==> src/rtl/lsu_byte_lane_if.sv <==
// Request/response bundle between the execute stage and the load/store unit.
// The master side issues valid/ready requests; the slave side returns a one-cycle response pulse.
interface lsu_byte_lane_if #(
  parameter int ADDR_W = 32
) ();
  logic              req_valid;
  logic              req_ready;
  logic              req_we;
  logic [ADDR_W-1:0] req_addr;
  logic [1:0]        req_size;
  logic              req_unsigned;
  logic [31:0]       req_wdata;
  logic              rsp_valid;
  logic [31:0]       rsp_rdata;
  logic              rsp_err;

  modport master (
    output req_valid, req_we, req_addr, req_size, req_unsigned, req_wdata,
    input  req_ready, rsp_valid, rsp_rdata, rsp_err
  );

  modport slave (
    input  req_valid, req_we, req_addr, req_size, req_unsigned, req_wdata,
    output req_ready, rsp_valid, rsp_rdata, rsp_err
  );
endinterface

==> src/rtl/lsu_byte_lane.sv <==
// Load/store unit driving four 8-bit synchronous-read dmem byte lanes, single outstanding request.
// Optional MISALIGNED_EN: lane-crossing requests are split into two word accesses instead of erroring.
module lsu_byte_lane #(
  parameter int ADDR_W = 32
) (
  input  logic              clk,
  input  logic              rst,
  lsu_byte_lane_if.slave    bus,
  output logic [3:0]        o_mem_we,
  output logic [ADDR_W-1:0] o_mem_addr,
  output logic [31:0]       o_mem_wdata,
  input  logic [31:0]       i_mem_rdata
);

  typedef enum logic [1:0] {
    ST_IDLE     = 2'd0,
    ST_LD_WAIT  = 2'd1,
    ST_SECOND   = 2'd2,
    ST_LD_WAIT2 = 2'd3
  } state_t;

  state_t            r_state;
  state_t            w_state_nx;
  logic [1:0]        r_size;
  logic              r_uns;
  logic [1:0]        r_off;
  logic              r_we;
  logic [ADDR_W-1:0] r_addr_a;
  logic [ADDR_W-1:0] r_addr_b;
  logic [3:0]        r_we2;
  logic [31:0]       r_wdata2;
  logic [31:0]       r_word0;
  logic              r_rsp_valid;
  logic              r_rsp_err;
  logic [31:0]       r_rsp_rdata;

  logic              w_ready;
  logic              w_accept;
  logic [1:0]        w_off;
  logic [3:0]        w_mask;
  logic [7:0]        w_lanes8;
  logic [63:0]       w_data64;
  logic              w_illegal;
  logic              w_err;
  logic              w_split;
  logic [ADDR_W-1:0] w_word_addr;
  logic [63:0]       w_rd64;
  logic [31:0]       w_rd_sh;
  logic [31:0]       w_load;
  logic              w_rsp_set;
  logic              w_rsp_err_nx;
  logic [31:0]       w_rsp_data_nx;

  function automatic logic [31:0] f_extend(input logic [31:0] d, input logic [1:0] size,
                                           input logic uns);
    logic [31:0] res;
    case (size)
      2'b00:   res = uns ? {24'h000000, d[7:0]}  : {{24{d[7]}}, d[7:0]};
      2'b01:   res = uns ? {16'h0000, d[15:0]}   : {{16{d[15]}}, d[15:0]};
      default: res = d;
    endcase
    return res;
  endfunction

  // Ready is withheld during the response cycle so a new request starts only after it.
  assign w_ready       = (r_state == ST_IDLE) & ~r_rsp_valid & ~rst;
  assign w_accept      = bus.req_valid & w_ready;
  assign w_off         = bus.req_addr[1:0];
  assign w_word_addr   = {bus.req_addr[ADDR_W-1:2], 2'b00};
  assign w_illegal     = (bus.req_size == 2'b11);
  assign w_lanes8      = {4'b0000, w_mask} << w_off;
  assign w_data64      = {32'h0000_0000, bus.req_wdata} << {w_off, 3'b000};
  assign w_rd64        = (r_state == ST_LD_WAIT2) ? {i_mem_rdata, r_word0}
                                                  : {32'h0000_0000, i_mem_rdata};
  assign w_rd_sh       = 32'(w_rd64 >> {r_off, 3'b000});
  assign w_load        = f_extend(w_rd_sh, r_size, r_uns);
  assign bus.req_ready = w_ready;
  assign bus.rsp_valid = r_rsp_valid;
  assign bus.rsp_err   = r_rsp_err;
  assign bus.rsp_rdata = r_rsp_rdata;

  // Base lane mask for the access size before rotation to the byte offset.
  always_comb begin
    w_mask = 4'b1111;
    case (bus.req_size)
      2'b00:   w_mask = 4'b0001;
      2'b01:   w_mask = 4'b0011;
      default: w_mask = 4'b1111;
    endcase
  end

  // Upper nibble of the rotated mask marks bytes spilling into the next word.
  always_comb begin
`ifdef MISALIGNED_EN
    w_err   = w_illegal;
    w_split = (|w_lanes8[7:4]) & ~w_illegal;
`else
    w_err   = w_illegal | ((bus.req_size == 2'b01) & w_off[0]) |
              ((bus.req_size == 2'b10) & (w_off != 2'b00));
    w_split = 1'b0;
`endif
  end

  // Next-state, memory-port drive and response staging.
  always_comb begin
    w_state_nx    = r_state;
    o_mem_we      = 4'b0000;
    o_mem_addr    = r_addr_a;
    o_mem_wdata   = 32'h0000_0000;
    w_rsp_set     = 1'b0;
    w_rsp_err_nx  = 1'b0;
    w_rsp_data_nx = 32'h0000_0000;
    case (r_state)
      ST_IDLE: begin
        o_mem_addr  = w_word_addr;
        o_mem_wdata = w_data64[31:0];
        if (w_accept) begin
          if (w_err) begin
            w_rsp_set    = 1'b1;
            w_rsp_err_nx = 1'b1;
          end else if (w_split) begin
            o_mem_we   = bus.req_we ? w_lanes8[3:0] : 4'b0000;
            w_state_nx = ST_SECOND;
          end else if (bus.req_we) begin
            o_mem_we  = w_lanes8[3:0];
            w_rsp_set = 1'b1;
          end else begin
            w_state_nx = ST_LD_WAIT;
          end
        end else begin
          w_state_nx = ST_IDLE;
        end
      end
      ST_LD_WAIT: begin
        w_rsp_set     = 1'b1;
        w_rsp_data_nx = w_load;
        w_state_nx    = ST_IDLE;
      end
      ST_SECOND: begin
        o_mem_addr  = r_addr_b;
        o_mem_wdata = r_wdata2;
        if (r_we) begin
          o_mem_we   = r_we2;
          w_rsp_set  = 1'b1;
          w_state_nx = ST_IDLE;
        end else begin
          w_state_nx = ST_LD_WAIT2;
        end
      end
      ST_LD_WAIT2: begin
        w_rsp_set     = 1'b1;
        w_rsp_data_nx = w_load;
        w_state_nx    = ST_IDLE;
      end
      default: w_state_nx = ST_IDLE;
    endcase
  end

  // State register.
  always_ff @(posedge clk or posedge rst) begin
    if (rst) begin
      r_state <= ST_IDLE;
    end else begin
      r_state <= w_state_nx;
    end
  end

  // Per-request context, so req_* may change freely after acceptance.
  always_ff @(posedge clk or posedge rst) begin
    if (rst) begin
      r_size   <= 2'b00;
      r_uns    <= 1'b0;
      r_off    <= 2'b00;
      r_we     <= 1'b0;
      r_addr_a <= '0;
      r_addr_b <= '0;
      r_we2    <= 4'b0000;
      r_wdata2 <= 32'h0000_0000;
      r_word0  <= 32'h0000_0000;
    end else begin
      if (w_accept) begin
        r_size   <= bus.req_size;
        r_uns    <= bus.req_unsigned;
        r_off    <= w_off;
        r_we     <= bus.req_we;
        r_addr_a <= w_word_addr;
        r_addr_b <= w_word_addr + ADDR_W'(3'd4);
        r_we2    <= w_lanes8[7:4];
        r_wdata2 <= w_data64[63:32];
      end
      if (r_state == ST_SECOND) begin
        r_word0 <= i_mem_rdata;
      end
    end
  end

  // Registered response pulse.
  always_ff @(posedge clk or posedge rst) begin
    if (rst) begin
      r_rsp_valid <= 1'b0;
      r_rsp_err   <= 1'b0;
      r_rsp_rdata <= 32'h0000_0000;
    end else begin
      r_rsp_valid <= w_rsp_set;
      r_rsp_err   <= w_rsp_err_nx;
      r_rsp_rdata <= w_rsp_data_nx;
    end
  end

endmodule

==> src/flat_wrapper.sv <==
// flat-port wrapper written by rule: the top's interface ports become plain ports
module lsu_byte_lane_flat 
#(
  parameter int ADDR_W = 32
)
  (clk, rst, o_mem_we, o_mem_addr, o_mem_wdata, i_mem_rdata, bus_req_valid, bus_req_we, bus_req_addr, bus_req_size, bus_req_unsigned, bus_req_wdata, bus_req_ready, bus_rsp_valid, bus_rsp_rdata, bus_rsp_err);
  lsu_byte_lane_if #(.ADDR_W(ADDR_W)) bus_i ();
  input  logic clk;
  input  logic rst;
  output logic [3:0] o_mem_we;
  output logic [ADDR_W-1:0] o_mem_addr;
  output logic [31:0] o_mem_wdata;
  input  logic [31:0] i_mem_rdata;
  input wire logic [$bits(bus_i.req_valid)-1:0] bus_req_valid;
  input wire logic [$bits(bus_i.req_we)-1:0] bus_req_we;
  input wire logic [$bits(bus_i.req_addr)-1:0] bus_req_addr;
  input wire logic [$bits(bus_i.req_size)-1:0] bus_req_size;
  input wire logic [$bits(bus_i.req_unsigned)-1:0] bus_req_unsigned;
  input wire logic [$bits(bus_i.req_wdata)-1:0] bus_req_wdata;
  output wire logic [$bits(bus_i.req_ready)-1:0] bus_req_ready;
  output wire logic [$bits(bus_i.rsp_valid)-1:0] bus_rsp_valid;
  output wire logic [$bits(bus_i.rsp_rdata)-1:0] bus_rsp_rdata;
  output wire logic [$bits(bus_i.rsp_err)-1:0] bus_rsp_err;
  assign bus_i.req_valid = bus_req_valid;
  assign bus_i.req_we = bus_req_we;
  assign bus_i.req_addr = bus_req_addr;
  assign bus_i.req_size = bus_req_size;
  assign bus_i.req_unsigned = bus_req_unsigned;
  assign bus_i.req_wdata = bus_req_wdata;
  assign bus_req_ready = bus_i.req_ready;
  assign bus_rsp_valid = bus_i.rsp_valid;
  assign bus_rsp_rdata = bus_i.rsp_rdata;
  assign bus_rsp_err = bus_i.rsp_err;
  lsu_byte_lane #(.ADDR_W(ADDR_W)) u_core (.clk(clk), .rst(rst), .bus(bus_i), .o_mem_we(o_mem_we), .o_mem_addr(o_mem_addr), .o_mem_wdata(o_mem_wdata), .i_mem_rdata(i_mem_rdata));
endmodule
==> config.mk <==
export PLATFORM = asap7
export DESIGN_NAME = lsu_byte_lane_flat
export DESIGN_NICKNAME = d
export VERILOG_FILES = /design/src/rtl/lsu_byte_lane_if.sv /design/src/rtl/lsu_byte_lane.sv /design/src/flat_wrapper.sv
export SDC_FILE = /design/constraint.sdc
export NUM_CORES = 1
export LEC_CHECK = 0
export ABC_CLOCK_PERIOD_IN_PS = 1165
export BUFFER_PORTS_ARGS = -buffer_cell BUFx2_ASAP7_75t_R
export CAP_MARGIN = 15
export CORE_UTILIZATION = 52
export CORNER = TC
export DETAILED_ROUTE_END_ITERATION = 16
export GPL_TIMING_DRIVEN = 0
export PLACE_DENSITY_LB_ADDON = 0.15
export REMOVE_ABC_BUFFERS = 1
export SYNTH_ARGS = -nofsm -noshare
export SYNTH_HDL_FRONTEND = slang
export SYNTH_SLANG_ARGS = --single-unit
==> constraint.sdc <==
# times in ps, capacitances in fF
create_clock -name clk -period 1165 [get_ports clk]
set_input_delay 233 -clock clk [delete_from_list [all_inputs] [get_ports clk]]
set_output_delay 233 -clock clk [all_outputs]
set_load 5 [all_outputs]
Word level (Yosys, flattened, before mapping). Index checks and enable logic that the tools add are counted.

Register bits: 172. Bits of input ports: 103. Output and inout port bits: 103. Word-level logic and storage cells: 67.

Add/sub/neg operators: 1. Eq/ne operators: 9. Shift operators: 3. Mux-type cells: 26. Bitwise operators: 9. Reductions and logical operators: 6.

Operators by type and width (number): 32-bit case mux with 2 select lines (3); 32-bit two-way mux (3); 64-bit two-way mux (1); 32-bit by 5-bit left shift with 64-bit output (1); 64-bit by 5-bit >> shifter with 32-bit output (1); 32-bit by 3-bit adder with 32-bit output, second input constant (1); 4-bit two-way mux (4); 4-bit case mux with 2 select lines (2); 2-bit == test, second input constant (4); 2-bit two-way mux (4); 4-bit by 2-bit left shift with 8-bit output (1); 1-bit two-way mux (7); 2-bit by 1-bit == test with 1-bit output, second input constant (3); 2-bit zero test (3); 3-bit != test, second input constant (2); 2-bit case mux with 3 select lines (1); 1-bit AND (5); 1-bit case mux with 3 select lines (1); 1-bit inverter (2); 1-bit OR (2); 2-bit AND reduction (1); 2-bit nonzero test (1); 2-bit OR reduction (1).

Depth between registers and ports, before layout. Gate-level depths: netlist (run 1).

Depth after elaboration: 7. Gate-level depth with buffers: 8. Gate-level depth less buffers: 5.

Worst setup path after synthesis (run 1). OpenSTA, ideal clock, no wires.

Kind: input -> output. Start: input rst. End: output o_mem_we[1]. Data arrival time: 956.4 ps. Required time: 932.0 ps. Setup slack: -24.4 ps. Cell stages on the path: 6. Buffers on the path: 1. Path through: INVx1 AND4x1 BUFx2 AND3x1 AND2x2 AO32x1.

Cells in the longest elaborated chain, start to end: 5.

RTL lines: start, declared (RTL line flat_wrapper.sv:9) `input logic rst;`; 1-bit inverter (RTL line lsu_byte_lane.sv:66) `assign w_ready = (r_state == ST_IDLE) & ~r_rsp_valid & ~rst;`; 1-bit AND (RTL line lsu_byte_lane.sv:66); 1-bit AND (RTL line lsu_byte_lane.sv:67) `assign w_accept = bus.req_valid & w_ready;`; 4-bit two-way mux (RTL line lsu_byte_lane.sv:117) `if (w_accept) begin`; 4-bit case mux with 2 select lines (RTL line lsu_byte_lane.sv:113) `case (r_state)`; end, declared (RTL line flat_wrapper.sv:10) `output logic [3:0] o_mem_we;`.

Every way passes these cells.

Worst setup path after layout (run 1).
Start: register u_core.r_state[0]. End: output o_mem_we[2].

Cells in the longest elaborated chain, start to end: 6.

RTL lines: start, declared (RTL line lsu_byte_lane.sv:22) `state_t r_state;`; start signal, assigned (RTL line lsu_byte_lane.sv:164) `r_state <= w_state_nx;`; 2-bit zero test (RTL line lsu_byte_lane.sv:66, lsu_byte_lane.sv:113); 1-bit AND (2 in a row) (RTL line lsu_byte_lane.sv:66); 1-bit AND (RTL line lsu_byte_lane.sv:67); 4-bit two-way mux (RTL line lsu_byte_lane.sv:117); 4-bit case mux with 2 select lines * (RTL line lsu_byte_lane.sv:113).

Mark *: on every way between the ends. The rest lies on a longest branch, timed or not.

==> results of run 1 <==
cell type report:
type	count	area [um2]	area share
clock buffers	21	3.99	0.0216
clock inverters	11	0.962	0.00521
inverters	95	4.23	0.0229
multi-input cells	784	82.0	0.444
flip-flops and latches	161	61.0	0.330
well taps	126	3.67	0.0199
tie cells	163	7.13	0.0386
repair buffers	236	21.7	0.118
per-stage QoR:
step	area (um2)	setup TNS, ps	hold slack (ps)	cells
2_1_floorplan	154	-966	54.7	1203
3_5_place_dp	180	0	57.7	1565
4_1_cts	185	0	57.3	1597
6_report	185	0	56.8	1597
3_3_place_gp	173	-31611	56.4	1532
5_1_grt	185	0	59.3	1597
synth_stat cells:
library cell,n,share of area
DFFASRHQNx1,161,0.39
NAND2x1,143,0.081
OA21x2,120,0.079
INVx1,95,0.027
AO21x1,81,0.046
OA211x2,77,0.058
BUFx2,76,0.036
AND2x2,68,0.038
AOI21x1,49,0.037
AND3x1,44,0.025
OR3x1,35,0.020
AO32x1,28,0.021
OAI21x1,19,0.014
XOR2x2,19,0.020
NOR2x1,15,0.0084
AND4x1,11,0.0072
BUFx6f,11,0.010
BUFx3,10,0.0056
AO22x1,9,0.0076
OR2x2,9,0.0051
AO221x1,8,0.0075
AO222x2,8,0.0090
OA31x2,8,0.011
OAI22x1,8,0.0075
AND5x1,3,0.0023
AND5x2,3,0.0056
AOI211x1,3,0.0034
XNOR2x2,3,0.0031
NOR3x1,2,0.0021
OR4x1,2,0.0013
XOR2x1,2,0.0023
AND3x2,1,0.00066
AND3x4,1,0.0013
AND4x2,1,0.00075
AO211x2,1,0.0015
BUFx4f,1,0.00075
NAND2x2,1,0.00094
OA33x2,1,0.00094
OR5x1,1,0.00075
TIEHIx1,1,0.00028
TIELOx1,1,0.00028
critical path, delay by kind of cell (launching register included):
| kind | cells | cell delay, ps |
|---|---|---|
| DFF | 1 | 99 |
| and+or+nand+nor | 1 | 96 |
| buffers and inverters | 8 | 270 |
| AOI/OAI and AO/OA | 1 | 38 |
where the power goes:
part / total (mW) / internal (mW) / switching [mW]
registers: 0.158 / 0.142 / 0.0157
logic: 0.132 / 0.0633 / 0.0686
clock network: 0.140 / 0.0746 / 0.0657
layout by cell type (no fill, tap or decap), types with 28 or more instances in the layout:
cell type    count
BUFx2          204
DFFASRHQNx1    161
TIEHIx1        161
NAND2x1        143
OA21x2         120
INVx1           93
AO21x1          81
OA211x2         77
AND2x2          68
AOI21x1         49
AND3x1          44
OR3x1           35
BUFx10          30
AO32x1          28
registers in the layout, indices dropped and copies added (netlist names):
name and flops:
u_core.r_wdata2 24, u_core.r_off 2, u_core.r_state 2, u_core.r_we 1, u_core.r_addr_b 30, u_core.r_size 2
u_core.r_word0 32, u_core.bus.rsp_valid 1, u_core.r_addr_a 30, u_core.bus.rsp_rdata 32, u_core.r_we2 3, u_core.r_uns 1
u_core.bus.rsp_err 1
routing by layer:
metal  global-route usage  wire (um)
M6                      0          0
M7                      0          0
M5                 0.0403        166
M4                 0.0342        385
M3                  0.219       1650
M2                  0.277       1330
worst paths after layout:
| path | from | endpoint |
|---|---|---|
| max in group asynchronous | rst | u_core.r_addr_a[27] |
| min in group asynchronous | rst | u_core.r_addr_a[2] |
| setup / recovery | u_core.r_state[0] | o_mem_we[2] |
| hold reg to reg | u_core.r_addr_b[8] | u_core.r_addr_b[8] |
| setup reg to reg | u_core.r_state[0] | u_core.r_addr_a[24] |
| hold / removal | u_core.r_addr_b[8] | u_core.r_addr_b[8] |
kinds of logic after synthesis:
family          after synthesis  synth area share
other cells                   2          0.000563
buf+inv                     193            0.0791
flops                       161             0.393
compound gates              420             0.303
simple gates                340             0.200
xor+xnor                     24            0.0250
==> impl_metrics.csv, run 1 <==
group,metric,value,unit
floorplan,fp.dieArea,372,um2
grt,vias_in_the_first_global_route,10868,
critical_path,max_stage_delay,99,ps
route,detail_route.wl_per_cell,2.21,um
final_layout,area_growth,18.9,%
cts,tritoncts_num_sinks,161,
cts,tritoncts_buffers,17,
sta,slew_headroom,0.0952,
synth,synth.ff_latch_count,161,
route,detail_route.drc_violations,0,
cts,cts_hold_buffers,0,
power,ir_worst_vdd,0.00100,V
sta,finalSetupViolations,0,
place,post-dp-hpwl,2.48,mm
route,ant_nets,0,
cts,cts.repair_timing.setup_buffer_count,0,
synth,ys.warnings.count,1,
sta,postLayoutSetupSlackWorst,321,ps
final_layout,num_antenna_cells,0,
grt,grt_util_all_layers,0.115,
cts,clock_tree_from_tritoncts,"done",
sta,post_layout_min_period,844,ps
cts,ctsRootBufferMaster,"BUFx4",
power,power_leakage,141,nW
sta,clock-skew-final,6.14,ps
cts,max-clock-path-buffers,2,
job,cap_violations,0,
route,postRouteWirelength,3.53,mm
critical_path,reg2reg_setup_slack,602,ps
final_layout,nNetsFinal,1561,
floorplan,core_area,293,um2
sta,final_min_period_over_clock_period,0.724,
synth,synth_seq_area_share,0.393,
critical_path,cp_slowest_cell,"DFFASRHQNx1",
sta,grt_setup_unrepaired,"false",
floorplan,num_rows,63,
cts,htree_levels,4,
run_status,run_status,"finished, final reports clean",
critical_path,timing.reg2reg.worst_path_depth,11,
synth,synthesized_netlist_cell_count,1140,
sta,timing.final.hold_violations,0,
power,total_power,0.430,mW
place,portBuffers,203,
synth,yosysUniqueCellTypes,41,
synth,synthesis.area_per_instance,0.136,um2
place,placement.setup.worst_slack,332,ps
sta,pins_over_their_slew_limit,0,
floorplan,die_width,19.3,um
cts,insertion_delay,87,ps
hold_path,hold_path.class,"reg2reg",
critical_path,cp-start-kind,"register",
critical_path,timing.critical_path.fanout_max,41,
grt,globalRoute.totalOverflow,0,
power,powerDensity,2330,nW/um2
critical_path,critical_path.cell_chain,"BUFx6f -> BUFx10 -> INVx3 -> BUFx16f -> OR5x1 -> BUFx6f -> BUFx10 -> OA33x2 -> INVx1 -> BUFx2",
final_layout,fillers,1663,
critical_path,worst_ep_required_time,932,ps
floorplan,die_h,19.3,um
route,dr.pass1.iters,4,
place,place_congestion,0.537,
final_layout,fin_util,0.630,
final_layout,final_layout_size_suffix_gt1_frac,0.402,
cts,clk_pin_slew,18,ps
critical_path,criticalPathCategory,"reg2out",
sta,worst-slew-pin-transition,290,ps
route,routed_via_density,7.59,
route,detailedRoute.firstIterationViolations,293,
critical_path,worst-endpoint-arrival,611,ps
floorplan,ioPinCount,206,
hold_path,hold_path_depth,1,
cts,cts_repair_resize_count,0,
synth,synth.cell_area,155,um2
grt,grt_start_max_net_pins,58,
floorplan,initial_core_util,0.530,
sta,timing.fmax,1190,MHz
critical_path,worstSetupEndpointType,"output pin",
route,num_vias,12116,
grt,grt_first_pass_wirelength,5.53,mm
Power figures use the tool's default switching activity.
==> inputs of run 2 (changes only) <==
--- a/config.mk
+++ b/config.mk
@@ -5,10 +5,10 @@
 export SDC_FILE = /design/constraint.sdc
 export NUM_CORES = 1
 export LEC_CHECK = 0
-export ABC_CLOCK_PERIOD_IN_PS = 1165
+export ABC_CLOCK_PERIOD_IN_PS = 860
 export BUFFER_PORTS_ARGS = -buffer_cell BUFx2_ASAP7_75t_R
 export CAP_MARGIN = 15
-export CORE_UTILIZATION = 52
+export CORE_UTILIZATION = 58
 export CORNER = TC
 export DETAILED_ROUTE_END_ITERATION = 16
 export GPL_TIMING_DRIVEN = 0
==> constraint.sdc (replaced) <==
# times in ps, capacitances in fF
create_clock -name clk -period 860 [get_ports clk]
set_input_delay 172 -clock clk [delete_from_list [all_inputs] [get_ports clk]]
set_output_delay 172 -clock clk [all_outputs]
set_load 5 [all_outputs]
==> run 2 against run 1 <==
Register-to-register slack got worse by 330 ps. Power up 36%. Sequential power rose by 35%. Clock skew is 0.25 ps lower. Via count is 1.6% higher. Sequential share of layout area down 0.19 points. Critical path depth stayed put. Combinational power up 36%. Final area rose by 0.58%. Worst hold slack worse by 1.2 ps. Largest cell class unchanged.
==> impl_metrics.csv, run 2 (synthesis results as in run 1) <==
group,metric,value,unit
cts,htree_levels,4,
sta,final_min_period_over_clock_period,0.886,
cts,clk_pin_slew,19,ps
route,detailedRoute.firstIterationViolations,393,
critical_path,timing.critical_path.fanout_max,37,
sta,timing.fmax,1310,MHz
cts,tritoncts_num_sinks,161,
cts,ctsRootBufferMaster,"BUFx4",
floorplan,die_width,18.4,um
critical_path,worst_ep_required_time,688,ps
cts,insertion_delay,86,ps
hold_path,hold_path.class,"reg2reg",
critical_path,worstSetupEndpointType,"output pin",
final_layout,layout_commonest_cell,"BUFx2",
final_layout,fillers,1459,
floorplan,die_h,18.4,um
route,dr.pass1.iters,4,
job,cap_violations,0,
sta,clock-skew-final,5.90,ps
critical_path,max_stage_delay,106,ps
critical_path,cp_slowest_cell,"DFFASRHQNx1",
floorplan,core_area,264,um2
place,post-dp-hpwl,2.47,mm
sta,slew_headroom,0.109,
route,postRouteWirelength,3.50,mm
route,num_vias,12312,
critical_path,most_frequent_cell_on_the_critical_path,"BUFx6f",
final_layout,area_growth,19.6,%
grt,globalRoute.totalOverflow,0,
floorplan,ioPinCount,206,
grt,vias_in_the_first_global_route,11102,
route,ant_nets,0,
critical_path,reg2reg_setup_slack,273,ps
final_layout,final_layout_size_suffix_gt1_frac,0.402,
cts,cts.repair_timing.setup_buffer_count,0,
final_layout,mostFrequentLayoutCells,"BUFx2, DFFASRHQNx1, TIEHIx1",
sta,worst-slew-pin-transition,285,ps
power,powerDensity,3140,nW/um2
sta,timing.final.hold_violations,0,
floorplan,num_rows,60,
cts,cts_hold_buffers,0,
power,ir_worst_vdd,0.00278,V
floorplan,fp.dieArea,337,um2
run_status,run_status,"finished, final reports clean",
sta,final_setup_tns,0,ps
grt,grt_util_all_layers,0.123,
power,total_power,0.583,mW
power,power_leakage,142,nW
cts,tritoncts_buffers,17,
cts,max-clock-path-buffers,2,
place,placement.setup.worst_slack,143,ps
critical_path,cp-start-kind,"register",
final_layout,num_antenna_cells,0,
sta,postLayoutSetupSlackWorst,98.4,ps
sta,finalSetupViolations,0,
critical_path,worst-endpoint-arrival,590,ps
floorplan,initial_core_util,0.588,
cts,clock_tree_from_tritoncts,"done",
grt,grt_start_max_net_pins,53,
sta,fin_hold_ws,55.6,ps
route,detail_route.wl_per_cell,2.20,um
place,dpl-instance-area,180,um2
final_layout,nNetsFinal,1561,
critical_path,critical_path.cell_chain,"BUFx6f -> BUFx6f -> BUFx6f -> INVx3 -> BUFx24 -> OR5x1 -> BUFx10 -> OA33x2 -> INVx1 -> BUFx2",
sta,pins_over_their_slew_limit,0,
cts,cts_repair_resize_count,0,
route,detail_route.drc_violations,0,
place,place_congestion,0.551,
place,portBuffers,203,
critical_path,criticalPathCategory,"reg2out",
final_layout,finish.instance_area,186,um2
route,routed_via_density,7.74,
sta,grt_setup_unrepaired,"false",
sta,post_layout_min_period,762,ps
grt,grt_first_pass_wirelength,5.54,mm
run 2: critical path, delay by kind of cell (launching register included):
| kind | cells | cell delay (ps) |
|---|---|---|
| flip-flops | 1 | 106 |
| AO/OA/AOI/OAI | 1 | 38 |
| AND/OR/NAND/NOR | 1 | 80 |
| buffers and inverters | 8 | 266 |
run 2: worst paths after layout:
check / from / endpoint / cells after the start
setup / recovery: u_core.r_state[0] / o_mem_we[2] / 10
hold / removal: u_core.r_addr_b[8] / u_core.r_addr_b[8] / 1
setup reg to reg: u_core.r_state[0] / u_core.r_addr_b[26] / 12
hold reg to reg: u_core.r_addr_b[8] / u_core.r_addr_b[8] / 1
max in group asynchronous: rst / u_core.bus.rsp_rdata[18] / 5
min in group asynchronous: rst / u_core.r_addr_a[3] / 2
run 2: power by group:
part           leakage (nW)  total [mW]  internal, mW  switching, mW
clock network          6.88       0.190        0.0917         0.0980
logic                   108       0.180        0.0863         0.0939
registers              26.5       0.213         0.192         0.0209
total                   142       0.583         0.370          0.213
run 2: final cells by class:
class,count,area (um2),share of cell area
Tap cell,120,3.50,0.0188
Inverter,95,4.23,0.0228
Clock buffer,17,3.37,0.0181
Clock inverter,15,2.55,0.0137
Timing Repair Buffer,236,22.0,0.118
Tie cell,163,7.13,0.0384
Multi-Input combinational cell,784,82.0,0.441
Sequential cell,161,61.0,0.328
run 2: per-layer routing:
| metal | up-vias | routed length, um | global-route usage |
|---|---|---|---|
| M4 | 121 | 430 | 0.0437 |
| M1 | 4464 | - | - |
| M2 | 6823 | 1260 | 0.298 |
| M6 | 0 | 0 | 0 |
| M7 | - | 0 | 0 |
| M5 | 0 | 138 | 0.0344 |
| M3 | 904 | 1670 | 0.233 |
run 2: metrics by stage:
stage | utilization | instances
global placement | 0.653 | 1526
detailed placement | 0.681 | 1559
finish | 0.703 | 1591
floorplan | - | 1203
CTS | 0.703 | 1591
global route | 0.703 | 1591
==> inputs of run 3 (changes only) <==
--- a/config.mk
+++ b/config.mk
@@ -5,6 +5,7 @@
 export SDC_FILE = /design/constraint.sdc
 export NUM_CORES = 1
 export LEC_CHECK = 0
+export ABC_AREA = 1
 export ABC_CLOCK_PERIOD_IN_PS = 860
 export BUFFER_PORTS_ARGS = -buffer_cell BUFx2_ASAP7_75t_R
 export CAP_MARGIN = 15
==> run 3 against run 2 <==
Wire length shrank 1.3%. Clock power grew 2%. Worst hold slack gained 1.8 ps. Clock skew shrank 0.47 ps. Power grew 14%. Area after synthesis grew 1.7%. Worst setup slack lost 67 ps. Largest cell class unchanged. Combinational power grew 37%.
==> impl_metrics.csv, run 3 <==
group,metric,value,unit
cts,clk_pin_slew,19,ps
final_layout,num_antenna_cells,0,
final_layout,finish.cell_count_without_fillers,1675,
cts,tritoncts_num_sinks,161,
final_layout,nNetsFinal,1645,
sta,final_min_period_over_clock_period,0.964,
sta,fin_hold_ws,57.4,ps
route,dr.pass1.iters,4,
final_layout,area_growth,19.4,%
floorplan,initial_core_util,0.592,
final_layout,final_layout_size_suffix_gt1_frac,0.254,
synth,synth_seq_area_share,0.386,
power,powerDensity,3520,nW/um2
floorplan,ioPinCount,206,
job,cap_violations,0,
sta,post_layout_min_period,829,ps
sta,timing.fmax,1210,MHz
grt,grt_start_max_net_pins,69,
critical_path,crit_start,"rst",
sta,timing.final.hold_violations,0,
place,dpl-instance-area,183,um2
floorplan,die_width,18.5,um
cts,htree_levels,4,
critical_path,reg2reg_setup_slack,361,ps
synth,synth.most_common_cell,"INVx1",
final_layout,layout.area.seq,61.0,um2
synth,synthDominantCellAreaShare,0.386,
sta,finalSetupViolations,0,
grt,grt_util_m2,0.275,
final_layout,layout_commonest_cell,"BUFx2",
power,ir_worst_vdd,0.00201,V
synth,synth.area.top_cells,"DFFASRHQNx1, NOR2x1, AO21x1",
synth,synthesized_netlist_cell_count,1214,
place,portBuffers,203,
critical_path,regToRegStartpoint,"u_core.r_state[0]",
cts,insertion_delay,86,ps
synth,synth.cell_area,158,um2
grt,grt-busiest-layer,"M2",
cts,ctsRootBufferMaster,"BUFx4",
synth,synthesis.area_per_instance,0.130,um2
hold_path,holdCritStartpoint,"u_core.r_addr_b[4]",
cts,cts_repair_resize_count,0,
critical_path,timing.critical_path.fanout_max,62,
final_layout,finish.instance_area,189,um2
synth,ys.warnings.count,1,
critical_path,worst_r2r_endpoint,"u_core.r_wdata2[15]",
route,num_vias,12180,
grt,use_m4,0.0387,
critical_path,cp-start-kind,"input port",
synth,postSynth.asyncResetShare,1.00,
route,postRouteWirelength,3.46,mm
synth,yosysUniqueCellTypes,36,
cts,max-clock-path-buffers,2,
sta,worst-slew-pin-transition,280,ps
sta,slew_headroom,0.126,
place,post-dp-hpwl,2.50,mm
final_layout,mostFrequentLayoutCells,"BUFx2, INVx1, DFFASRHQNx1, TIEHIx1, NOR2x1",
grt,grt_first_pass_wirelength,5.54,mm
cts,tritoncts_buffers,17,
place,place_congestion,0.553,
route,detail_route.drc_violations,0,
critical_path,worst-endpoint-arrival,657,ps
floorplan,num_rows,60,
route,routed_via_density,7.27,
synth,synth.ff_latch_count,161,
final_layout,fillers,1454,
synth,most_common_flop_cell_mapped_by_yosys,"DFFASRHQNx1",
floorplan,fp.dieArea,342,um2
place,numPlacedInstances,1643,
grt,m3_usage,0.250,
route,ant_nets,0,
grt,globalRoute.totalOverflow,0,
synth,synth_top_cells_by_count,"INVx1, DFFASRHQNx1, NOR2x1, AO21x1, NAND2x1",
critical_path,criticalPathCategory,"in2out",
critical_path,worst_ep_required_time,688,ps
grt,vias_in_the_first_global_route,11319,
floorplan,core_area,267,um2
power,power_leakage,134,nW
run_status,run_status,"finished, final reports clean",
power,total_power,0.665,mW
cts,cts.repair_timing.setup_buffer_count,0,
floorplan,die_h,18.5,um
sta,grt_setup_unrepaired,"false",
critical_path,cp-endpoint,"o_mem_we[0]",
cts,cts_hold_buffers,0,
critical_path,worstSetupEndpointType,"output pin",
final_layout,multi_input_area,82.2,um2
hold_path,hold_path.class,"reg2reg",
sta,pins_over_their_slew_limit,0,
route,detailedRoute.firstIterationViolations,328,
cts,clock_tree_from_tritoncts,"done",
route,detail_route.wl_per_cell,2.06,um
sta,clock-skew-final,5.43,ps
synth,synth.largest_area_cell,"DFFASRHQNx1",
grt,grt_util_all_layers,0.122,
critical_path,timing.reg2reg.worst_path_depth,9,
==> run 3: cell types whose count changed after synthesis, moves of 23 or more <==
cell	delta
NOR2x1	+125
OA21x2	-84
INVx1	+70
OAI21x1	+62
OA211x2	-61
NAND2x1	-55
AO21x1	+46
AOI21x1	+37
AO221x1	+26
AND2x2	-25
OR3x1	-23
==> run 3: per-layer routing <==
metal  share of wire  vias to the layer above  wire length (um)
M6                 0                        0                 0
M1                 -                     4573                 -
M3              0.50                      854              1740
M7                 0                        -                 0
M5             0.038                        0               133
M2              0.34                     6618              1170
M4              0.12                      135               410
==> run 3: report_power, final <==
part | switching, mW | leakage [nW] | internal [mW] | total (mW)
registers | 0.0218 | 25.3 | 0.203 | 0.224
clock network | 0.0947 | 7.09 | 0.0990 | 0.194
logic | 0.148 | 102 | 0.0985 | 0.247
==> run 3: cell type report <==
| type | count | share of cell area |
|---|---|---|
| tap | 120 | 0.0186 |
| tie | 163 | 0.0378 |
| multi-input combinational | 797 | 0.436 |
| timing repair buffer | 233 | 0.114 |
| clock inverter | 12 | 0.00959 |
| inverter | 169 | 0.0399 |
| clock buffer | 20 | 0.0203 |
| sequential | 161 | 0.324 |
==> run 3: cell families after synthesis <==
family                    after synthesis  synth area share
AOI/OAI and AO/OA                     441             0.311
xor gates and xnor gates                8           0.00812
buffers and inverters                 254            0.0928
DFF                                   161             0.386
other                                   2          0.000554
and+or+nand+nor                       348             0.201
==> run 3: how the worst min path moves through the flow <==
stage | slack, ps | endpoint | cells past startpoint
6_report | 57 | u_core.r_addr_b[4] | 1
3_3_place_gp | 57 | u_core.r_addr_b[4] | 1
3_5_place_dp | 57 | u_core.r_addr_b[4] | 1
2_1_floorplan | 55 | u_core.r_addr_b[4] | 1
5_1_grt | 59 | u_core.r_addr_a[30] | 1
4_1_cts | 57 | u_core.r_addr_b[4] | 1
==> run 3: critical path, stage by stage <==
cell     delay, ps
BUFx2           19
INVx5           24
BUFx24          45
NAND2x1         70
NOR2x2          36
NAND2x2         73
BUFx16f         46
BUFx16f         29
NOR2x1          16
AO32x1          31
BUFx2           29
==> run 3: metrics by stage <==
stage / worst slack [ps] / utilization / setup TNS [ps]
2_1_floorplan: -204 / - / -10152
3_3_place_gp: -457 / 0.660 / -40360
3_5_place_dp: 114 / 0.686 / 0
4_1_cts: 111 / 0.707 / 0
5_1_grt: 78.7 / 0.707 / 0
6_report: 31.3 / 0.707 / 0
